Note: the PDK is modified. The flow below ran on ASAP7 with modified .lib files, in which the cells' delays, pin capacitances and power were randomly rescaled. The results are therefore not those of the original ASAP7. The other PDK files (.lef, .gds, wire RC) are unchanged.

--- src/rtl/alu_control_seq.sv ---
// Registered ALU control decoder with an optional iterative RV32M multiply/divide sequencer.
// Define ALU_CTRL_MEXT_EN to build the M-extension decode and sequencer; otherwise the M outputs are constant.
module alu_control_seq #(
    parameter int XLEN      = 32,
    parameter int ALUOP_W   = 3,
    parameter int ALUCTRL_W = 4
) (
    input  logic                 CLK,
    input  logic                 RST_n,
    input  logic                 en,
    input  logic                 flush,
    input  logic [ALUOP_W-1:0]   ALUOp,
    input  logic [4:0]           instruction,
    input  logic                 md_valid,
    input  logic [XLEN-1:0]      op_a,
    input  logic [XLEN-1:0]      op_b,
    output logic [ALUCTRL_W-1:0] ALUControl,
    output logic                 md_ready,
    output logic [XLEN-1:0]      md_result,
    output logic                 md_done,
    output logic                 stall,
    output logic                 illegal
);

    localparam logic [ALUCTRL_W-1:0] C_ADD    = ALUCTRL_W'(0);
    localparam logic [ALUCTRL_W-1:0] C_SUB    = ALUCTRL_W'(1);
    localparam logic [ALUCTRL_W-1:0] C_AND    = ALUCTRL_W'(2);
    localparam logic [ALUCTRL_W-1:0] C_OR     = ALUCTRL_W'(3);
    localparam logic [ALUCTRL_W-1:0] C_XOR    = ALUCTRL_W'(4);
    localparam logic [ALUCTRL_W-1:0] C_SLL    = ALUCTRL_W'(5);
    localparam logic [ALUCTRL_W-1:0] C_SRL    = ALUCTRL_W'(6);
    localparam logic [ALUCTRL_W-1:0] C_SRA    = ALUCTRL_W'(7);
    localparam logic [ALUCTRL_W-1:0] C_SLTU   = ALUCTRL_W'(8);
    localparam logic [ALUCTRL_W-1:0] C_SLT    = ALUCTRL_W'(9);
    localparam logic [ALUCTRL_W-1:0] C_LUI    = ALUCTRL_W'(10);
    localparam logic [ALUCTRL_W-1:0] C_JAL    = ALUCTRL_W'(11);
    localparam logic [ALUCTRL_W-1:0] C_JALR   = ALUCTRL_W'(12);
`ifdef ALU_CTRL_MEXT_EN
    localparam logic [ALUCTRL_W-1:0] C_MULDIV = ALUCTRL_W'(13);
`endif

    logic                 f7_5;
    logic                 f7_0;
    logic [2:0]           f3;
    logic [ALUCTRL_W-1:0] dec_ctrl;
    logic                 dec_ill;

    assign f7_5 = instruction[4];
    assign f7_0 = instruction[3];
    assign f3   = instruction[2:0];

    always_comb begin
        dec_ctrl = C_ADD;
        dec_ill  = 1'b0;
        case (ALUOp)
            3'b000: begin
                if (f7_0) begin
`ifdef ALU_CTRL_MEXT_EN
                    if (f7_5) dec_ill = 1'b1;
                    else      dec_ctrl = C_MULDIV;
`else
                    dec_ill = 1'b1;
`endif
                end else begin
                    case (f3)
                        3'b000:  dec_ctrl = f7_5 ? C_SUB : C_ADD;
                        3'b001:  dec_ctrl = C_SLL;
                        3'b010:  dec_ctrl = C_SLT;
                        3'b011:  dec_ctrl = C_SLTU;
                        3'b100:  dec_ctrl = C_XOR;
                        3'b101:  dec_ctrl = f7_5 ? C_SRA : C_SRL;
                        3'b110:  dec_ctrl = C_OR;
                        default: dec_ctrl = C_AND;
                    endcase
                    // funct7[5] is only meaningful for SUB and SRA
                    if (f7_5 && (f3 != 3'b000) && (f3 != 3'b101)) begin
                        dec_ctrl = C_ADD;
                        dec_ill  = 1'b1;
                    end
                end
            end
            3'b011: begin
                case (f3)
                    3'b000:  dec_ctrl = C_ADD;
                    3'b001:  dec_ctrl = C_SLL;
                    3'b010:  dec_ctrl = C_SLT;
                    3'b011:  dec_ctrl = C_SLTU;
                    3'b100:  dec_ctrl = C_XOR;
                    3'b101:  dec_ctrl = f7_5 ? C_SRA : C_SRL;
                    3'b110:  dec_ctrl = C_OR;
                    default: dec_ctrl = C_AND;
                endcase
            end
            3'b001:  dec_ctrl = C_SUB;
            3'b010:  dec_ctrl = C_ADD;
            3'b100:  dec_ctrl = C_ADD;
            3'b101:  dec_ctrl = C_LUI;
            3'b110:  dec_ctrl = C_JAL;
            3'b111:  dec_ctrl = C_JALR;
            default: dec_ill  = 1'b1;
        endcase
    end

    always_ff @(posedge CLK or negedge RST_n) begin
        if (!RST_n) begin
            ALUControl <= C_ADD;
            illegal    <= 1'b0;
        end else if (en) begin
            ALUControl <= dec_ctrl;
            illegal    <= dec_ill;
        end
    end

`ifdef ALU_CTRL_MEXT_EN
    localparam int CW = $clog2(XLEN);

    typedef enum logic [1:0] {IDLE, CALC, FIX, DONE} state_t;

    state_t              state;
    state_t              state_nxt;
    logic [2*XLEN-1:0]   acc;
    logic [XLEN-1:0]     a_mag;
    logic [XLEN-1:0]     b_mag;
    logic                a_neg;
    logic                b_neg;
    logic [2:0]          f3_q;
    logic [CW-1:0]       count;

    logic                accept;
    logic                in_a_signed;
    logic                in_b_signed;
    logic                in_a_neg;
    logic                in_b_neg;
    logic [XLEN-1:0]     in_a_mag;
    logic [XLEN-1:0]     in_b_mag;

    logic [XLEN:0]       mul_sum;
    logic [2*XLEN-1:0]   mul_next;
    logic [XLEN:0]       div_shift;
    logic [XLEN+1:0]     div_trial;
    logic [2*XLEN-1:0]   div_next;

    logic [2*XLEN-1:0]   prod;
    logic [XLEN-1:0]     quo;
    logic [XLEN-1:0]     rem;
    logic [XLEN-1:0]     a_orig;
    logic                div_zero;
    logic                div_ovf;
    logic [XLEN-1:0]     fix_result;

    assign accept = (state == IDLE) && md_valid && !flush;

    // MULHSU/MULHU and the unsigned divides treat one or both operands as unsigned
    assign in_a_signed = (f3 != 3'b011) && (f3 != 3'b101) && (f3 != 3'b111);
    assign in_b_signed = in_a_signed && (f3 != 3'b010);
    assign in_a_neg    = in_a_signed && op_a[XLEN-1];
    assign in_b_neg    = in_b_signed && op_b[XLEN-1];
    assign in_a_mag    = in_a_neg ? (~op_a + 1'b1) : op_a;
    assign in_b_mag    = in_b_neg ? (~op_b + 1'b1) : op_b;

    // acc = {high, multiplier} for multiply and {remainder, quotient} for divide
    assign mul_sum   = {1'b0, acc[2*XLEN-1:XLEN]} + (acc[0] ? {1'b0, a_mag} : {(XLEN+1){1'b0}});
    assign mul_next  = {mul_sum, acc[XLEN-1:1]};
    assign div_shift = {acc[2*XLEN-1:XLEN], acc[XLEN-1]};
    assign div_trial = {1'b0, div_shift} - {2'b00, b_mag};
    assign div_next  = div_trial[XLEN+1] ? {div_shift[XLEN-1:0], acc[XLEN-2:0], 1'b0}
                                         : {div_trial[XLEN-1:0], acc[XLEN-2:0], 1'b1};

    assign prod     = (a_neg ^ b_neg) ? (~acc + 1'b1) : acc;
    assign quo      = (a_neg ^ b_neg) ? (~acc[XLEN-1:0] + 1'b1) : acc[XLEN-1:0];
    assign rem      = a_neg ? (~acc[2*XLEN-1:XLEN] + 1'b1) : acc[2*XLEN-1:XLEN];
    assign a_orig   = a_neg ? (~a_mag + 1'b1) : a_mag;
    assign div_zero = (b_mag == '0);
    assign div_ovf  = a_neg && b_neg && (b_mag == XLEN'(1)) && (a_mag == {1'b1, {(XLEN-1){1'b0}}});

    always_comb begin
        fix_result = prod[XLEN-1:0];
        case (f3_q)
            3'b000:  fix_result = prod[XLEN-1:0];
            3'b001,
            3'b010,
            3'b011:  fix_result = prod[2*XLEN-1:XLEN];
            3'b100,
            3'b101:  fix_result = div_zero ? {XLEN{1'b1}} : (div_ovf ? a_orig : quo);
            default: fix_result = div_zero ? a_orig : (div_ovf ? '0 : rem);
        endcase
    end

    always_ff @(posedge CLK or negedge RST_n) begin
        if (!RST_n) state <= IDLE;
        else        state <= state_nxt;
    end

    always_comb begin
        state_nxt = state;
        case (state)
            IDLE:    if (accept) state_nxt = CALC;
            CALC:    if (count == CW'(XLEN-1)) state_nxt = FIX;
            FIX:     state_nxt = DONE;
            default: state_nxt = IDLE;
        endcase
        if (flush) state_nxt = IDLE;
    end

    assign md_ready = (state == IDLE);
    assign md_done  = (state == DONE) && !flush;
    assign stall    = (state != IDLE) || accept;

    always_ff @(posedge CLK or negedge RST_n) begin
        if (!RST_n) begin
            acc       <= '0;
            a_mag     <= '0;
            b_mag     <= '0;
            a_neg     <= 1'b0;
            b_neg     <= 1'b0;
            f3_q      <= 3'b000;
            count     <= '0;
            md_result <= '0;
        end else if (accept) begin
            a_mag <= in_a_mag;
            b_mag <= in_b_mag;
            a_neg <= in_a_neg;
            b_neg <= in_b_neg;
            f3_q  <= f3;
            count <= '0;
            acc   <= f3[2] ? {{XLEN{1'b0}}, in_a_mag} : {{XLEN{1'b0}}, in_b_mag};
        end else if ((state == CALC) && !flush) begin
            acc   <= f3_q[2] ? div_next : mul_next;
            count <= count + CW'(1);
        end else if ((state == FIX) && !flush) begin
            md_result <= fix_result;
        end
    end
`else
    logic unused_md_inputs;

    assign unused_md_inputs = ^{flush, md_valid, op_a, op_b};
    assign md_ready  = 1'b1;
    assign md_done   = 1'b0;
    assign stall     = 1'b0;
    assign md_result = '0;
`endif

endmodule

--- config.mk ---
export PLATFORM = asap7
export DESIGN_NAME = alu_control_seq
export DESIGN_NICKNAME = d
export VERILOG_FILES = /design/src/rtl/alu_control_seq.sv
export SDC_FILE = /design/constraint.sdc
export NUM_CORES = 1
export LEC_CHECK = 0
export ABC_AREA = 0
export BC_NLDM_LIB_FILES = /design/modified/asap7sc7p5t_AO_RVT_FF_nldm_211120.lib /design/modified/asap7sc7p5t_INVBUF_RVT_FF_nldm_220122.lib /design/modified/asap7sc7p5t_OA_RVT_FF_nldm_211120.lib /design/modified/asap7sc7p5t_SIMPLE_RVT_FF_nldm_211120.lib /design/modified/asap7sc7p5t_SEQ_RVT_FF_nldm_220123.lib
export BUFFER_PORTS_ARGS = -buffer_cell BUFx2_ASAP7_75t_R
export CORE_MARGIN = 1
export CORE_UTILIZATION = 25
export CORNER = BC
export DETAILED_ROUTE_END_ITERATION = 8
export HOLD_SLACK_MARGIN = 10.0
export PLACE_DENSITY = 0.71
export SLEW_MARGIN = 10
export SYNTH_ARGS = -nofsm -noshare
export SYNTH_HDL_FRONTEND = slang
export SYNTH_SLANG_ARGS = --single-unit
--- constraint.sdc ---
# times in ps, capacitances in fF
create_clock -name CLK -period 180 [get_ports CLK]
set_clock_uncertainty 15 [all_clocks]
set_input_delay 9 -clock CLK [delete_from_list [all_inputs] [get_ports CLK]]
set_output_delay 9 -clock CLK [all_outputs]
set_load 3 [all_outputs]
--- asap7_excerpts/config.mk ---
# Some lines of asap7/config.mk
# The design's config.mk overrides what is set with ?=.
export DONT_USE_CELLS          = *x1p*_ASAP7* *xp*_ASAP7*
export DONT_USE_CELLS          += SDF* ICG*
export MIN_ROUTING_LAYER       ?= M2
export MIN_CLK_ROUTING_LAYER   ?= M4
export MAX_ROUTING_LAYER       ?= M7
--- asap7_excerpts/tech.lef ---
# Some lines of asap7/lef/asap7_tech_1x_201209.lef
LAYER M2
  TYPE ROUTING ;
  DIRECTION HORIZONTAL ;
  WIDTH 0.018 ;
  PITCH 0.045 0.036 ;
END M2
LAYER M3
  TYPE ROUTING ;
  DIRECTION VERTICAL ;
  PITCH 0.036 ;
  WIDTH 0.018 ;
END M3
LAYER M4
  TYPE ROUTING ;
  DIRECTION HORIZONTAL ;
  PITCH 0.048 ;
  WIDTH 0.024 ;
END M4
LAYER M5
  TYPE ROUTING ;
  DIRECTION VERTICAL ;
  PITCH 0.048 ;
  WIDTH 0.024 ;
END M5
LAYER M6
  TYPE ROUTING ;
  DIRECTION HORIZONTAL ;
  PITCH 0.064 ;
  WIDTH 0.032 ;
END M6
LAYER M7
  TYPE ROUTING ;
  DIRECTION VERTICAL ;
  PITCH 0.064 ;
  WIDTH 0.032 ;
  TYPE ROUTING ;
  DIRECTION VERTICAL ;
END M7
# Some lines of asap7/lef/asap7sc7p5t_28_R_1x_220121a.lef
SITE asap7sc7p5t
  CLASS CORE ;
  SIZE 0.054 BY 0.270 ;
END asap7sc7p5t
--- asap7_excerpts/setRC.tcl ---
# Some lines of asap7/setRC.tcl
# Resistance in kohm and capacitance in fF, per um of wire. Final timing uses extracted values instead.
set_layer_rc -layer M2 -resistance 4.62311E-02 -capacitance 1.84542E-01
set_layer_rc -layer M3 -resistance 3.63251E-02 -capacitance 1.53955E-01
set_layer_rc -layer M4 -resistance 2.03083E-02 -capacitance 1.89434E-01
set_layer_rc -layer M5 -resistance 1.93005E-02 -capacitance 1.71593E-01
set_layer_rc -layer M6 -resistance 1.18619E-02 -capacitance 1.76146E-01
set_layer_rc -layer M7 -resistance 1.25311E-02 -capacitance 1.47030E-01
set_wire_rc -signal -resistance 3.23151E-02 -capacitance 1.73323E-01
set_wire_rc -clock -resistance 5.13971E-02 -capacitance 1.44549E-01
--- asap7_excerpts/modified/cells.lib ---
/* modified .lib: these are not the original PDK's values */
/* Excerpt of the modified library that the flow read. Cells: for some kinds of gate, the type with
   the most instances after synthesis (run 1). Some cells of the worst setup path after layout (run
   1) are included. Delay tables are given for some arcs of that path, cut to the rows and columns
   near its slews and loads. Where several tables fit an arc's edges, the slowest sets its delay;
   tables that set no delay on this path are left out. Further tables are examples, with their first
   few index points only. Units and nominal conditions, the same in each file, are given once. Other
   cells, attributes and tables are omitted. */
/* /design/modified/asap7sc7p5t_AO_RVT_FF_nldm_211120.lib (modified) */
library (asap7sc7p5t_AO_RVT_FF_nldm_211120) {
  delay_model : table_lookup;
  capacitive_load_unit (1,ff);
  leakage_power_unit : "1pW";
  time_unit : "1ps";
  voltage_unit : "1V";
  input_threshold_pct_fall : 50;
  input_threshold_pct_rise : 50;
  nom_voltage : 0.77;
  output_threshold_pct_fall : 50;
  output_threshold_pct_rise : 50;
  slew_lower_threshold_pct_fall : 10;
  slew_lower_threshold_pct_rise : 10;
  slew_upper_threshold_pct_fall : 90;
  slew_upper_threshold_pct_rise : 90;
  lu_table_template (delay_template_7x7_x1) {
    variable_1 : input_net_transition;
    variable_2 : total_output_net_capacitance;
  }
  cell (AO21x1_ASAP7_75t_R) {
    area : 0.08748;
    leakage_power () {
      value : 82.0151;
    }
    pin (Y) {
      direction : output;
      function : "(A1 * A2) + (B)";
    }
    pin (A1) {
      direction : input;
      capacitance : 0.508407;
    }
    pin (A2) {
      direction : input;
      capacitance : 0.520022;
    }
    pin (B) {
      direction : input;
      capacitance : 0.52026;
    }
  }
  cell (AOI221x1_ASAP7_75t_R) {
    area : 0.20412;
    pin (Y) {
      direction : output;
      function : "(!A1 * !B1 * !C) + (!A1 * !B2 * !C) + (!A2 * !B1 * !C) + (!A2 * !B2 * !C)";
      timing () {
        related_pin : "C";
        timing_sense : negative_unate;
        timing_type : combinational;
        when : "(A1 * !A2 * B1 * !B2)";
        cell_rise (delay_template_7x7_x1) {
          index_1 ("5, 10");
          index_2 ("0.72, 1.44");
          values ( \
            "10.5441, 13.7538", \
            "12.0699, 15.3393" \
          );
        }
      }
    }
    pin (A1) {
      direction : input;
      capacitance : 0.800044;
    }
    pin (A2) {
      direction : input;
      capacitance : 0.762361;
    }
    pin (B1) {
      direction : input;
      capacitance : 0.802008;
    }
    pin (B2) {
      direction : input;
      capacitance : 0.768502;
    }
    pin (C) {
      direction : input;
      capacitance : 0.78174;
    }
  }
}
/* /design/modified/asap7sc7p5t_INVBUF_RVT_FF_nldm_220122.lib (modified) */
library (asap7sc7p5t_INVBUF_RVT_FF_nldm_211120) {
  lu_table_template (delay_template_7x7_x1) {
    variable_1 : input_net_transition;
    variable_2 : total_output_net_capacitance;
  }
  power_lut_template (power_template_7x7_x1) {
    variable_1 : input_transition_time;
    variable_2 : total_output_net_capacitance;
  }
  cell (BUFx2_ASAP7_75t_R) {
    area : 0.0729;
    leakage_power () {
      value : 68.7131;
    }
    pin (Y) {
      direction : output;
      function : "A";
      timing () {
        related_pin : "A";
        timing_sense : positive_unate;
        timing_type : combinational;
        cell_rise (delay_template_7x7_x1) {
          index_1 ("5, 10, 20");
          index_2 ("1.44, 2.88, 5.76");
          values ( \
            "19.1212, 22.5672, 28.6779", \
            "21.4187, 24.856, 30.9704", \
            "25.4905, 28.9063, 35.0052" \
          );
        }
        cell_fall (delay_template_7x7_x1) {
          index_1 ("5, 10");
          index_2 ("1.44, 2.88, 5.76, 11.52");
          values ( \
            "19.9587, 23.2522, 28.9373, 39.2809", \
            "22.3992, 25.6952, 31.3366, 41.6771" \
          );
        }
      }
      internal_power () {
        related_pin : "A";
        rise_power (power_template_7x7_x1) {
          index_1 ("5, 10, 20");
          index_2 ("1.44, 2.88, 5.76");
          values ( \
            "0.252344, 0.26386, 0.276082", \
            "0.244791, 0.254818, 0.266454", \
            "0.238377, 0.245383, 0.251616" \
          );
        }
      }
    }
    pin (A) {
      direction : input;
      capacitance : 0.519338;
    }
  }
  cell (INVx1_ASAP7_75t_R) {
    area : 0.04374;
    leakage_power () {
      value : 39.7918;
    }
    pin (Y) {
      direction : output;
      function : "!A";
      timing () {
        related_pin : "A";
        timing_sense : negative_unate;
        timing_type : combinational;
        cell_rise (delay_template_7x7_x1) {
          index_1 ("5, 10");
          index_2 ("0.72, 1.44");
          values ( \
            "6.17767, 8.52665", \
            "7.93568, 10.5269" \
          );
        }
      }
    }
    pin (A) {
      direction : input;
      capacitance : 0.533298;
    }
  }
}
/* /design/modified/asap7sc7p5t_OA_RVT_FF_nldm_211120.lib (modified) */
library (asap7sc7p5t_OA_RVT_FF_nldm_211120) {
  lu_table_template (delay_template_7x7_x1) {
    variable_1 : input_net_transition;
    variable_2 : total_output_net_capacitance;
  }
  power_lut_template (power_template_7x7_x1) {
    variable_1 : input_transition_time;
    variable_2 : total_output_net_capacitance;
  }
  cell (OA211x2_ASAP7_75t_R) {
    area : 0.11664;
    pin (Y) {
      direction : output;
      function : "(A1 * B * C) + (A2 * B * C)";
      timing () {
        related_pin : "C";
        timing_sense : positive_unate;
        timing_type : combinational;
        when : "(A1 * A2 * B)";
        cell_fall (delay_template_7x7_x1) {
          index_1 ("5, 10, 20");
          index_2 ("1.44, 2.88, 5.76");
          values ( \
            "25.2436, 27.9447, 32.2361", \
            "26.6637, 29.3771, 33.6804", \
            "29.7147, 32.4327, 36.722" \
          );
        }
      }
    }
    pin (A1) {
      direction : input;
      capacitance : 0.416698;
    }
    pin (A2) {
      direction : input;
      capacitance : 0.439223;
    }
    pin (B) {
      direction : input;
      capacitance : 0.336503;
    }
    pin (C) {
      direction : input;
      capacitance : 0.344391;
    }
  }
  cell (OA21x2_ASAP7_75t_R) {
    area : 0.10206;
    leakage_power () {
      value : 110.105;
    }
    pin (Y) {
      direction : output;
      function : "(A1 * B) + (A2 * B)";
      internal_power () {
        related_pin : "B";
        when : "(!A1 * A2)";
        rise_power (power_template_7x7_x1) {
          index_1 ("5, 10, 20");
          index_2 ("1.44, 2.88, 5.76");
          values ( \
            "0.174669, 0.182752, 0.19176", \
            "0.169923, 0.17747, 0.186956", \
            "0.166097, 0.171497, 0.174824" \
          );
        }
      }
    }
    pin (A1) {
      direction : input;
      capacitance : 0.476135;
    }
    pin (A2) {
      direction : input;
      capacitance : 0.499337;
    }
    pin (B) {
      direction : input;
      capacitance : 0.489967;
    }
  }
}
/* /design/modified/asap7sc7p5t_SIMPLE_RVT_FF_nldm_211120.lib (modified) */
library (asap7sc7p5t_SIMPLE_RVT_FF_nldm_250407) {
  lu_table_template (delay_template_7x7) {
    variable_1 : input_net_transition;
    variable_2 : total_output_net_capacitance;
  }
  cell (AND4x1_ASAP7_75t_R) {
    area : 0.10206;
    cell_leakage_power : 94.316;
    leakage_power () {
      value : 94.316;
    }
    pin (Y) {
      direction : output;
      function : "(A * B * C * D)";
      timing () {
        related_pin : "A";
        timing_sense : positive_unate;
        timing_type : combinational;
        cell_rise (delay_template_7x7) {
          index_1 ("5, 10");
          index_2 ("0.72, 1.44, 2.88");
          values ( \
            "19.986, 23.0156, 28.1012", \
            "21.2015, 24.2297, 29.3026" \
          );
        }
      }
    }
    pin (A) {
      direction : input;
      capacitance : 0.519496;
    }
    pin (B) {
      direction : input;
      capacitance : 0.484949;
    }
    pin (C) {
      direction : input;
      capacitance : 0.483568;
    }
    pin (D) {
      direction : input;
      capacitance : 0.497744;
    }
  }
  cell (NAND2x1_ASAP7_75t_R) {
    area : 0.08748;
    cell_leakage_power : 120.488;
    leakage_power () {
      value : 120.488;
    }
    pin (Y) {
      direction : output;
      function : "(!A) + (!B)";
      timing () {
        related_pin : "A";
        timing_sense : negative_unate;
        timing_type : combinational;
        cell_rise (delay_template_7x7) {
          index_1 ("5, 10, 20");
          index_2 ("0.72, 1.44");
          values ( \
            "10.9345, 13.7577", \
            "13.2455, 16.0856", \
            "17.335, 20.7142" \
          );
        }
      }
    }
    pin (A) {
      direction : input;
      capacitance : 0.863184;
    }
    pin (B) {
      direction : input;
      capacitance : 0.86444;
    }
  }
  cell (NOR2x1_ASAP7_75t_R) {
    area : 0.08748;
    cell_leakage_power : 73.3966;
    leakage_power () {
      value : 73.3966;
    }
    pin (Y) {
      direction : output;
      function : "(!A * !B)";
      timing () {
        related_pin : "A";
        timing_sense : negative_unate;
        timing_type : combinational;
        cell_rise (delay_template_7x7) {
          index_1 ("5, 10, 20");
          index_2 ("0.72, 1.44, 2.88");
          values ( \
            "9.40427, 12.0226, 17.1436", \
            "11.0935, 13.7954, 18.942", \
            "13.2697, 16.4911, 22.2099" \
          );
        }
      }
    }
    pin (A) {
      direction : input;
      capacitance : 0.99139;
    }
    pin (B) {
      direction : input;
      capacitance : 1.00481;
    }
  }
  cell (OR2x4_ASAP7_75t_R) {
    area : 0.11664;
    cell_leakage_power : 298.211;
    leakage_power () {
      value : 298.211;
    }
    pin (Y) {
      direction : output;
      function : "(A) + (B)";
    }
    pin (A) {
      direction : input;
      capacitance : 0.624587;
    }
    pin (B) {
      direction : input;
      capacitance : 0.623396;
    }
  }
  cell (OR3x1_ASAP7_75t_R) {
    area : 0.08748;
    pin (Y) {
      direction : output;
      function : "(A) + (B) + (C)";
      timing () {
        related_pin : "C";
        timing_sense : positive_unate;
        timing_type : combinational;
        cell_fall (delay_template_7x7) {
          index_1 ("10, 20");
          index_2 ("0.72, 1.44, 2.88");
          values ( \
            "31.1551, 35.0299, 41.4598", \
            "33.7262, 37.5831, 44.016" \
          );
        }
      }
    }
    pin (A) {
      direction : input;
      capacitance : 0.712528;
    }
    pin (B) {
      direction : input;
      capacitance : 0.668374;
    }
    pin (C) {
      direction : input;
      capacitance : 0.704432;
    }
  }
  cell (TIEHIx1_ASAP7_75t_R) {
    area : 0.04374;
    cell_leakage_power : 0.925385;
    leakage_power () {
      value : 0.925385;
    }
    pin (H) {
      direction : output;
      function : "1";
    }
  }
  cell (XOR2x1_ASAP7_75t_R) {
    area : 0.17496;
    cell_leakage_power : 163.245;
    leakage_power () {
      value : 163.245;
    }
    pin (Y) {
      direction : output;
      function : "(A * !B) + (!A * B)";
      timing () {
        related_pin : "A";
        timing_sense : non_unate;
        timing_type : combinational;
        cell_rise (delay_template_7x7) {
          index_1 ("5, 10, 20");
          index_2 ("0.72, 1.44, 2.88");
          values ( \
            "11.1985, 13.9164, 19.1759", \
            "12.7583, 15.4886, 20.7885", \
            "15.1696, 18.3253, 23.9866" \
          );
        }
      }
    }
    pin (A) {
      direction : input;
      capacitance : 1.93851;
    }
    pin (B) {
      direction : input;
      capacitance : 1.93449;
    }
  }
}
/* /design/modified/asap7sc7p5t_SEQ_RVT_FF_nldm_220123.lib (modified) */
library (asap7sc7p5t_SEQ_RVT_FF_nldm_220123) {
  lu_table_template (delay_template_7x7) {
    variable_1 : input_net_transition;
    variable_2 : total_output_net_capacitance;
  }
  power_lut_template (passive_power_template_7x1) {
    variable_1 : input_transition_time;
  }
  cell (DFFASRHQNx1_ASAP7_75t_R) {
    area : 0.37908;
    leakage_power () {
      value : 150.63;
    }
    pin (QN) {
      direction : output;
      function : "IQN";
      timing () {
        related_pin : "CLK";
        timing_sense : non_unate;
        timing_type : rising_edge;
        cell_rise (delay_template_7x7) {
          index_1 ("5, 10, 20");
          index_2 ("0.72, 1.44");
          values ( \
            "29.9246, 32.7854", \
            "31.1518, 34.0208", \
            "33.3451, 36.2145" \
          );
        }
      }
    }
    pin (CLK) {
      direction : input;
      capacitance : 0.402522;
      internal_power () {
        when : "(!D * !RESETN * !SETN * !QN)";
        rise_power (passive_power_template_7x1) {
          index_1 ("5, 10");
          values ( \
            "0.364605, 0.359329" \
          );
        }
      }
    }
    pin (D) {
      direction : input;
      capacitance : 0.498743;
    }
    pin (RESETN) {
      direction : input;
      capacitance : 0.642327;
    }
    pin (SETN) {
      direction : input;
      capacitance : 0.931568;
    }
    ff (IQN,IQNN) {
      clear : "!SETN";
      clocked_on : "CLK";
      next_state : "!D";
      preset : "!RESETN";
    }
  }
}
# results with the modified .lib
-- Word level (Yosys, flattened, before mapping)
Index checks and enable logic that the tools add are counted.
- flip-flop bits (word level): 5
- bits of input ports: 77
- output and inout port bits: 40
- equal/unequal tests: 14
- mux-type cells: 10
- reductions and logical operators: 6
- operators by type and width (cell ; count):
    $pmux W4 S7 ; 3
    $eq A3 B3 Y1 const B ; 7
    $eq A3 B2 Y1 const B ; 4
    $mux W4 ; 2
    $eq A3 B1 Y1 const B ; 2
    $logic_not A3 Y1 ; 2
    $mux W1 ; 5
    $ne A3 B3 Y1 const B ; 1
    $reduce_bool A3 Y1 ; 1
    $logic_and A1 B1 Y1 ; 2
    $reduce_or A2 Y1 ; 1

-- Logic depth before layout (Yosys ltp)
Gate-level depths: netlist (run 1).
- word-level depth: 6
- gate-level depth with buffers: 6
- depth with buffers taken out: 5

-- Worst setup path after synthesis (run 1)
No wires, ideal clock.
- kind: input -> register
- from: input port instruction[1]
- to: register ALUControl[1]
- setup time: 11.9 ps
- arrival: 115.6 ps
- path slack: 37.5 ps
- cell stages on the path: 6
- buffers on the path: 1
- cells stage by stage: OR2x2 OA22x2 OA21x2 NOR2x1 AO32x1 BUFx3
- longest elaborated chain between the ends: 6
- elaborated cells between the ends (all ways): 16
- classes of those cells: 7 x eq/ne; 5 x mux; 4 x reduce/logical
- ends and longest elaborated chain (element ; line ; source):
    start: declaration ; 13 ; input logic [4:0] instruction,
    parallel branches: the longest is 5 deep, another holds $pmux W4 S7 ; -- ;
    $pmux W4 S7 (*) ; 55 ; case (ALUOp)
    end signal: assignment ; 109 ; ALUControl <= dec_ctrl;
    end: declaration ; 17 ; output logic [ALUCTRL_W-1:0] ALUControl,
Mark *: on every way between the ends.
A chain may end at the register's enable or synchronous reset.

-- Worst setup path in the final report (run 1)
- from: input port ALUOp[1]
- to: register ALUControl[0]
- longest elaborated chain between the ends: 3
- elaborated cells between the ends (all ways): 10
- classes of those cells: 7 x eq/ne; 1 x mux; 2 x reduce/logical
- ends and longest elaborated chain (element ; line ; source):
    start: declaration ; 12 ; input logic [ALUOP_W-1:0] ALUOp,
    $eq A3 B3 Y1 / $eq A3 B2 Y1 (equally long branches) ; 55 ;
    $reduce_or A2 Y1 (no source line) ; -- ;
    $pmux W4 S7 (*) ; 55 ;
Mark *: on every way between the ends. The rest lies on a longest branch, timed or not.

-- Use of the excerpt's cells after synthesis (run 1)
- instances and area (cell ; count ; area (um^2)):
    BUFx2 ; 35 ; 2.552
    INVx1 ; 11 ; 0.481
    DFFASRHQNx1 ; 5 ; 1.895
    OA21x2 ; 5 ; 0.510
    OA211x2 ; 4 ; 0.467
    NAND2x1 ; 4 ; 0.350
    OR2x4 ; 2 ; 0.233
    AO21x1 ; 2 ; 0.175
    OR3x1 ; 2 ; 0.175
    AOI221x1 ; 1 ; 0.204
    XOR2x1 ; 1 ; 0.175
    AND4x1 ; 1 ; 0.102
    NOR2x1 ; 1 ; 0.087
    TIEHIx1 ; 1 ; 0.044
    other types (11) ; 12 ; 1.283
    all cells ; 87 ; 8.733

-- Slew, load and delay along the final worst setup path (run 1)
Loads are pin plus wire capacitance. Wire resistance can move a delay away from a plain table lookup.
- kind: input -> register
- input arrival: 9.0 ps
- arc by arc (cell ; arc ; edge in and out ; wire delay to the input (ps) ; slew at the input (ps) ; fanout ; load capacitance (fF) ; cell delay (ps) ; arrival at the output (ps)):
    BUFx2 ; A to Y ; fall to fall ; 0.0 ; 0.1 ; 1 ; 0.64 ; 15.7 ; 24.8
    BUFx2 ; A to Y ; fall to fall ; 0.1 ; 7.4 ; 5 ; 3.78 ; 26.1 ; 50.9
    OR2x4 ; B to Y ; fall to fall ; 0.2 ; 19.4 ; 4 ; 2.69 ; 41.0 ; 92.1
    OR3x1 ; C to Y ; fall to fall ; 0.1 ; 15.6 ; 1 ; 0.48 ; 31.3 ; 123.6
    OA211x2 ; C to Y ; fall to fall ; 0.0 ; 11.5 ; 1 ; 0.83 ; 26.0 ; 149.6
    AOI221x1 ; C to Y ; fall to rise ; 0.1 ; 8.9 ; 1 ; 0.69 ; 11.6 ; 161.3
    BUFx2 ; A to Y ; rise to rise ; 0.1 ; 18.4 ; 1 ; 0.68 ; 23.0 ; 184.4
- arrival: 184.4 ps
- required time: 191.8 ps
- path slack: 7.3 ps

# results with the modified .lib
==> flow_summary.yaml, run 1 <==
run_status:
  status: "finished clean"
clock_tree:
  clockBufferDepth: 2
  root_buffer: "BUFx2"
  cts_tree: "done"
  insertion_delay_ps: 39
  cts.sinks: 5
  cts-buffers-inserted: 3
  clk_pin_slew_ps: 11
  htree_num_levels: 1
timing:
  setup_viol: 0
  finalCritPeriodShare: 0.959
  slew_viol_final: 0
  setup_tns_ps: 0
  fmax_ghz: 5.79
  slew_headroom: 0.893
  worst_pin_slew_ps: 34.3
  finalCriticalPeriod_ps: 173
  rsz0062_at_grt: "no"
  hold_violations: 0
synthesis:
  syn_area_per_cell_um2: 0.100
  synth-seq-cells: 5
  netlist_instances: 87
  synth_seq_area_share: 0.217
  synth_cell_types: 25
  yosys_warnings: 1
  netlist_area_um2: 8.73
placed_design:
  io_buffers: 15
  dpl.hpwl_um: 149
  gp_congestion: 0.475
  dp_cells: 147
floorplan:
  start_util: 0.264
  die_w_um: 7.91
  die_area_um2: 62.6
  fp.dieH_um: 7.91
  core_area_um2: 33.1
  io_pins: 117
  fp-row-count: 21
critical_path:
  crit_path_end_kind: "register"
  crit_path_start_kind: "primary input"
  worstPathArrival_ps: 184
  cp.required_ps: 192
  crit_type: "in2reg"
  critical_path.max_fanout: 5
routing:
  wire_per_inst_um: 1.04
  vias: 689
  drtIter0Drc: 33
  ant_nets: 0
  dr.pass1.iters: 2
  viasPerCell: 4.18
  drcViolationCount: 0
  routed_wl_um: 172
run:
  max_cap_viol_count: 0
worst_hold_path:
  hold_path.class: "in2reg"
layout:
  instances_no_fill: 165
  utilization: 0.345
  drive_above_1_share: 0.407
  final_nets: 201
  syn2layout_area_growth_pct: 30.7
  diodes: 0
pwr:
  power_density_nw_per_um2: 14000
  power_mw: 0.159
  cellLeakagePower_nw: 5.15
  peakVddDrop_uv: 5930
global_routing:
  grt_use_total: 0.0328
  grt_overflow: 0
  grt_max_degree: 9
  grt_pass1_vias: 685
  grt_pass1_wl_um: 250
-- worst max-delay path, stage by stage --
cell	delay, ps
BUFx2	16
BUFx2	26
OR2x4	41
OR3x1	31
OA211x2	26
AOI221x1	12
BUFx2	23
-- layer usage --
| metal | up-vias | wire, um | global-route usage |
|---|---|---|---|
| M4 | 30 | 38 | 0.0331 |
| M1 | 276 | - | - |
| M6 | 0 | 0 | 0 |
| M7 | - | 0 | 0 |
| M2 | 309 | 43 | 0.0494 |
| M5 | 0 | 25 | 0.0321 |
| M3 | 74 | 64 | 0.0529 |
-- registers in the layout, summed over array words and instances (netlist names) --
signal / count
illegal: 1
ALUControl: 4
-- layout make-up --
cell class	instances	area [um^2]
Clock buffer	4	0.292
Fill cell	174	21.7
Inverter	11	0.481
Multi-Input combinational cell	32	3.48
Sequential cell	5	1.90
Tap cell	42	1.22
Tie cell	40	1.75
Timing Repair Buffer	31	2.29
-- cells in the mapped netlist (all sizes together) --
cell type / number / area share
BUF: 37 / 0.32
INV: 11 / 0.055
DFFASRHQN: 5 / 0.22
OA21: 5 / 0.058
NAND2: 4 / 0.040
OA211: 4 / 0.053
OR2: 4 / 0.047
AO21: 2 / 0.020
OR3: 2 / 0.020
AND2: 1 / 0.010
AND4: 1 / 0.012
AO221: 1 / 0.017
AO32: 1 / 0.013
AOI21: 1 / 0.013
AOI221: 1 / 0.023
NOR2: 1 / 0.010
OA22: 1 / 0.017
OAI21: 1 / 0.013
OR4: 1 / 0.012
TIEHI: 1 / 0.0050
TIELO: 1 / 0.0050
XOR2: 1 / 0.020
-- per-stage QoR --
stage	hold slack, ps	instance area [um^2]	setup slack [ps]
2_1_floorplan	-19.7	10.4	37.5
3_3_place_gp	5.03	10.1	7.01
3_5_place_dp	5.35	10.1	5.12
4_1_cts	10.8	11.4	3.66
5_1_grt	12.3	11.4	3.71
6_report	11.3	11.4	7.35
-- final timing paths --
check	end	start	cells past startpoint	slack, ps
max	ALUControl[0]	ALUOp[1]	7	7
min	ALUControl[3]	en	4	11
max reg2reg	ALUControl[1]	ALUControl[1]	4	44
min reg2reg	illegal	illegal	2	33
max in group asynchronous	illegal	RST_n	4	126
min in group asynchronous	ALUControl[1]	RST_n	4	13
-- layout by cell type (no fill, tap or decap), types with 2 or more instances in the layout --
cell	count
INVx1	11
TIELOx1	34
OA211x2	4
TIEHIx1	6
BUFx2	33
AO21x1	2
NAND2x1	4
OR2x2	2
DFFASRHQNx1	5
OR2x4	2
OR3x1	2
OA21x2	5
BUFx3	2
-- report_power, final --
group          total [mW]  internal (mW)  switching [mW]
clock              0.0460         0.0322          0.0138
combinational      0.0717         0.0301          0.0417
sequential         0.0417         0.0396         0.00203
total               0.159          0.102          0.0575
-- timing repair --
| action | in CTS | in global routing |
|---|---|---|
| setup endpoints to repair | 0 | 1 |
| hold buffers | 14 | 1 |
| endpoints found under the hold margin | 10 | 1 |
| setup buffers | 0 | 0 |
| resized for setup | 0 | 0 |
-- logic make-up after synthesis --
group           count (synthesis)  share of synthesized area
compound gates                 17                      0.229
buf+inv                        48                      0.374
flops                           5                      0.217
simple gates                   14                      0.150
xor+xnor                        1                     0.0200
other cells                     2                     0.0100
Note: power is estimated with default switching activity, not from simulation.
==> run 2: changes to the inputs <==
--- a/config.mk
+++ b/config.mk
@@ -13,7 +13,7 @@
 export CORNER = BC
 export DETAILED_ROUTE_END_ITERATION = 8
 export HOLD_SLACK_MARGIN = 10.0
-export PLACE_DENSITY = 0.71
+export PLACE_DENSITY = 0.74
 export SLEW_MARGIN = 10
 export SYNTH_ARGS = -nofsm -noshare
 export SYNTH_HDL_FRONTEND = slang
==> constraint.sdc (replaced) <==
# times in ps, capacitances in fF
create_clock -name CLK -period 144 [get_ports CLK]
set_clock_uncertainty 15 [all_clocks]
set_input_delay 7.2 -clock CLK [delete_from_list [all_inputs] [get_ports CLK]]
set_output_delay 7.2 -clock CLK [all_outputs]
set_load 3 [all_outputs]
# results with the modified .lib
==> run 2 against run 1 <==
Sequential power up 25%. Count of clock-buffer cells in the layout is the same. Routed wire length is 4.1% higher. Via count up 2.5%. Cell count up 1.8%. Global-route usage increased by 0.35 points. Worst setup slack improved by 2.8 ps. Register-to-register slack got worse by 15 ps. Hold slack improved by 0.25 ps. Sequential cell count unchanged. Clock power increased by 26%.
==> flow_summary.yaml, run 2 (same netlist as run 1, synthesis figures left out) <==
floorplan:
  fp.dieH_um: 7.91
  io_pins: 117
  die_w_um: 7.91
  core_area_um2: 33.1
  die_area_um2: 62.6
  start_util: 0.264
  fp-row-count: 21
clock_tree:
  insertion_delay_ps: 39
  root_buffer: "BUFx2"
  cts_tree: "done"
  htree_num_levels: 1
  cts.sinks: 5
  clk_pin_slew_ps: 12
  clockBufferDepth: 2
  post-cts-setup-buffers: 0
  cts-buffers-inserted: 3
placed_design:
  dpl.hpwl_um: 162
  postPlaceCellArea_um2: 10.7
  place_ws_ps: -25.6
  gp_congestion: 0.469
  io_buffers: 15
routing:
  dr.pass1.iters: 2
  routed_wl_um: 179
  vias: 706
  drtIter0Drc: 12
  drcViolationCount: 0
  wire_per_inst_um: 1.07
  viasPerCell: 4.20
  ant_nets: 0
timing:
  finalCriticalPeriod_ps: 134
  fmax_ghz: 7.47
  slew_headroom: 0.891
  worst_pin_slew_ps: 35.0
  finalCritPeriodShare: 0.930
  hold_violations: 0
  whs_ps: 11.6
  worst_slack_ps: 10.1
  setup_tns_ps: 0
  setup_viol: 0
  rsz0062_at_grt: "no"
  slew_viol_final: 0
global_routing:
  grt_use_total: 0.0363
  grt_max_degree: 8
  grt_pass1_wl_um: 281
  grt_pass1_vias: 725
  grt_overflow: 0
critical_path:
  crit_path_start_kind: "primary input"
  crit_path_end_kind: "register"
  crit_type: "in2reg"
  cp.required_ps: 156
  critical_path.max_fanout: 3
  worstPathArrival_ps: 146
worst_hold_path:
  hold_path.class: "in2reg"
layout:
  final_nets: 204
  syn2layout_area_growth_pct: 34.9
  stdcell_area_um2: 11.8
  fillers: 208
  multiInputGateArea_um2: 3.48
  regArea_um2: 1.90
  top_regs: "ALUControl x4, illegal x1"
  diodes: 0
  layout_commonest_cell: "TIELOx1"
  final_cell_mix: "34 x TIELOx1, 30 x BUFx2, 11 x INVx1"
  largest_reg_flops: 4
  regMostFlops: "ALUControl"
  drive_above_1_share: 0.421
run:
  max_cap_viol_count: 0
pwr:
  power_mw: 0.202
  peakVddDrop_uv: 8070
  power_density_nw_per_um2: 17200
  cellLeakagePower_nw: 5.40
run_status:
  status: "finished clean"
[run 2: cell type report]
cell class / instances / share of cell area
multi-input cells: 32 / 0.296
repair buffers: 34 / 0.225
flip-flops and latches: 5 / 0.161
tie cells: 40 / 0.149
well taps: 42 / 0.104
inverters: 11 / 0.0408
clock buffers: 4 / 0.0248
[run 2: path summary, 6_finish.rpt]
path / slack, ps / from / cells after the start / to
worst max-delay path: 10 / instruction[0] / 7 / illegal
worst min-delay path: 12 / ALUOp[2] / 4 / ALUControl[2]
worst max register to register: 29 / ALUControl[1] / 3 / ALUControl[1]
worst min register to register: 28 / ALUControl[0] / 1 / ALUControl[0]
max in group asynchronous: 75 / RST_n / 5 / ALUControl[0]
min in group asynchronous: 28 / RST_n / 5 / ALUControl[2]
[run 2: stage by stage]
| stage | util | instances |
|---|---|---|
| after global placement | 0.323 | 153 |
| after global routing | 0.356 | 168 |
| after detailed placement | 0.323 | 153 |
| final | 0.356 | 168 |
| after floorplan | - | 125 |
| after CTS | 0.356 | 168 |
[run 2: routing by layer]
layer	up-vias	part of all wire	track usage	wire length [um]
M2	332	0.31	0.0660	55
M5	0	0.15	0.0371	26
M3	64	0.37	0.0566	67
M1	281	-	-	-
M7	-	0	0	0
M4	29	0.17	0.0248	30
M6	0	0	0	0
[run 2: worst max-delay path: stages]
cell and delay (ps):
BUFx2 20, XOR2x1 22, OA22x2 19, INVx1 7, OR4x1 44, OAI21x1 7, BUFx2 20
[run 2: timing repair]
| item | 4_1_cts | 5_1_grt |
|---|---|---|
| endpoints found under the hold margin | 10 | 0 |
| hold buffers | 11 | 0 |
| resized for setup | 0 | 0 |
[run 2: where the power goes]
group	internal [mW]	switching, mW	total (mW)
combinational	0.0397	0.0523	0.0920
sequential	0.0495	0.00269	0.0522
clock	0.0402	0.0179	0.0581
total	0.129	0.0729	0.202
==> run 3: changes to the inputs <==
--- a/config.mk
+++ b/config.mk
@@ -14,6 +14,7 @@
 export DETAILED_ROUTE_END_ITERATION = 8
 export HOLD_SLACK_MARGIN = 10.0
 export PLACE_DENSITY = 0.74
+export SETUP_SLACK_MARGIN = 40.0
 export SLEW_MARGIN = 10
 export SYNTH_ARGS = -nofsm -noshare
 export SYNTH_HDL_FRONTEND = slang
# results with the modified .lib
==> run 3 against run 2 <==
Global-route usage shrank 0.18 points. Sequential cell count unchanged. Combinational power rose by 25%. Via count is 3.5% higher. Hold slack worse by 9.0 ps. Routed wire length is 1.1% higher. Register-to-register slack gained 3 ps. Clock power is essentially flat.
==> flow_summary.yaml, run 3 (same netlist as run 1, synthesis figures left out) <==
placed_design:
  io_buffers: 15
  dpl.hpwl_um: 154
  dp_cells: 153
  gp_congestion: 0.494
layout:
  top_regs: "ALUControl x4, illegal x1"
  drive_above_1_share: 0.477
  regArea_um2: 1.90
  final_nets: 208
  regMostFlops: "ALUControl"
  syn2layout_area_growth_pct: 50.6
  instances_no_fill: 172
  fillers: 187
  multiInputGateArea_um2: 3.60
  layout_commonest_cell: "TIELOx1"
  diodes: 0
  final_cell_mix: "34 x TIELOx1, 17 x BUFx3, 15 x BUFx2"
  utilization: 0.398
  largest_reg_flops: 4
clock_tree:
  cts.sinks: 5
  insertion_delay_ps: 39
  cts-buffers-inserted: 3
  htree_num_levels: 1
  clockBufferDepth: 2
  cts_tree: "done"
  root_buffer: "BUFx2"
  clk_pin_slew_ps: 12
timing:
  fmax_ghz: 7.84
  slew_viol_final: 0
  rsz0062_at_grt: "yes"
  hold_violations: 0
  slew_headroom: 0.923
  worst_pin_slew_ps: 24.7
  finalCritPeriodShare: 0.885
  setup_viol: 0
  finalCriticalPeriod_ps: 127
  whs_ps: 2.58
  setup_tns_ps: 0
routing:
  drcViolationCount: 0
  vias: 731
  ant_nets: 0
  viasPerCell: 4.25
  wire_per_inst_um: 1.05
  routed_wl_um: 181
  drtIter0Drc: 10
  dr.pass1.iters: 2
floorplan:
  start_util: 0.264
  fp.dieH_um: 7.91
  core_area_um2: 33.1
  io_pins: 117
  die_area_um2: 62.6
  fp-row-count: 21
  die_w_um: 7.91
pwr:
  power_mw: 0.226
  power_density_nw_per_um2: 17200
  peakVddDrop_uv: 7840
  cellLeakagePower_nw: 6.93
global_routing:
  grt_pass1_wl_um: 273
  grt_overflow: 0
  grt_max_degree: 8
  grt_pass1_vias: 728
  grt_use_total: 0.0345
critical_path:
  path_cells: "BUFx3, BUFx6f, BUFx2, INVx5, AO21x1, AO21x1, OA21x2, OA21x2"
  cp_num_buf_inv: 4
  crit_path_start_kind: "primary input"
  max_stage_delay_ps: 25
  critical_path.max_fanout: 6
  cp.required_ps: 156
  crit_path_end_kind: "register"
  cp_top_family: "buffers and inverters"
  worstPathArrival_ps: 140
  crit_path_top_delay_cell: "BUFx2"
  crit_type: "in2reg"
run_status:
  status: "finished clean"
worst_hold_path:
  hold_path.class: "in2reg"
run:
  max_cap_viol_count: 0
==> run 3: cell types whose count changed in the layout (fill, tap and decap cells not counted), sizes merged <==
cell,delta
BUF,+4
==> run 3: layout make-up <==
type,count,share of cell area
inverter,11,0.0443
tie,40,0.133
sequential,5,0.144
tap,42,0.0931
multi-input combinational,32,0.274
clock buffer,4,0.0222
timing repair buffer,38,0.289
==> run 3: worst min-delay path, stage by stage <==
cell	delay [ps]
BUFx3	16
OR3x1	16
OA211x2	16
AOI221x1	11
==> run 3: timing repair <==
action	4_1_cts	5_1_grt
gates cloned	0	0
pin swaps	10	2
endpoints found under the hold margin	10	4
gates resized for setup	27	8
setup buffers	3	3
hold buffers	8	1
endpoints found under the setup margin	10	10
==> run 3: path summary, 6_finish.rpt <==
kind,start,endpoint,slack (ps),cells past startpoint
max reg2reg,ALUControl[1],ALUControl[1],32,3
max in group asynchronous,RST_n,ALUControl[3],74,5
min reg2reg,ALUControl[1],ALUControl[1],36,2
max,en,ALUControl[3],17,8
min,ALUOp[1],ALUControl[0],3,4
min in group asynchronous,RST_n,illegal,28,5
==> run 3: per-stage QoR <==
stage	area [um^2]	setup slack (ps)
2_1_floorplan	10.6	4.31
3_3_place_gp	10.8	-22.0
3_5_place_dp	10.8	-24.4
4_1_cts	12.6	15.6
5_1_grt	13.2	12.7
6_report	13.2	16.5
==> run 3: layer usage <==
layer | up-vias | wire length (um) | global-route usage
M7 | - | 0 | 0
M6 | 0 | 0 | 0
M5 | 0 | 25 | 0.0321
M4 | 30 | 32 | 0.0269
M3 | 70 | 69 | 0.0560
M2 | 343 | 53 | 0.0600
M1 | 288 | - | -
==> run 3: power breakdown <==
| group | internal (mW) | switching (mW) | total (mW) | leakage [nW] |
|---|---|---|---|---|
| clock | 0.0402 | 0.0180 | 0.0583 | 0.137 |
| sequential | 0.0495 | 0.00288 | 0.0524 | 0.440 |
| combinational | 0.0589 | 0.0560 | 0.115 | 6.35 |
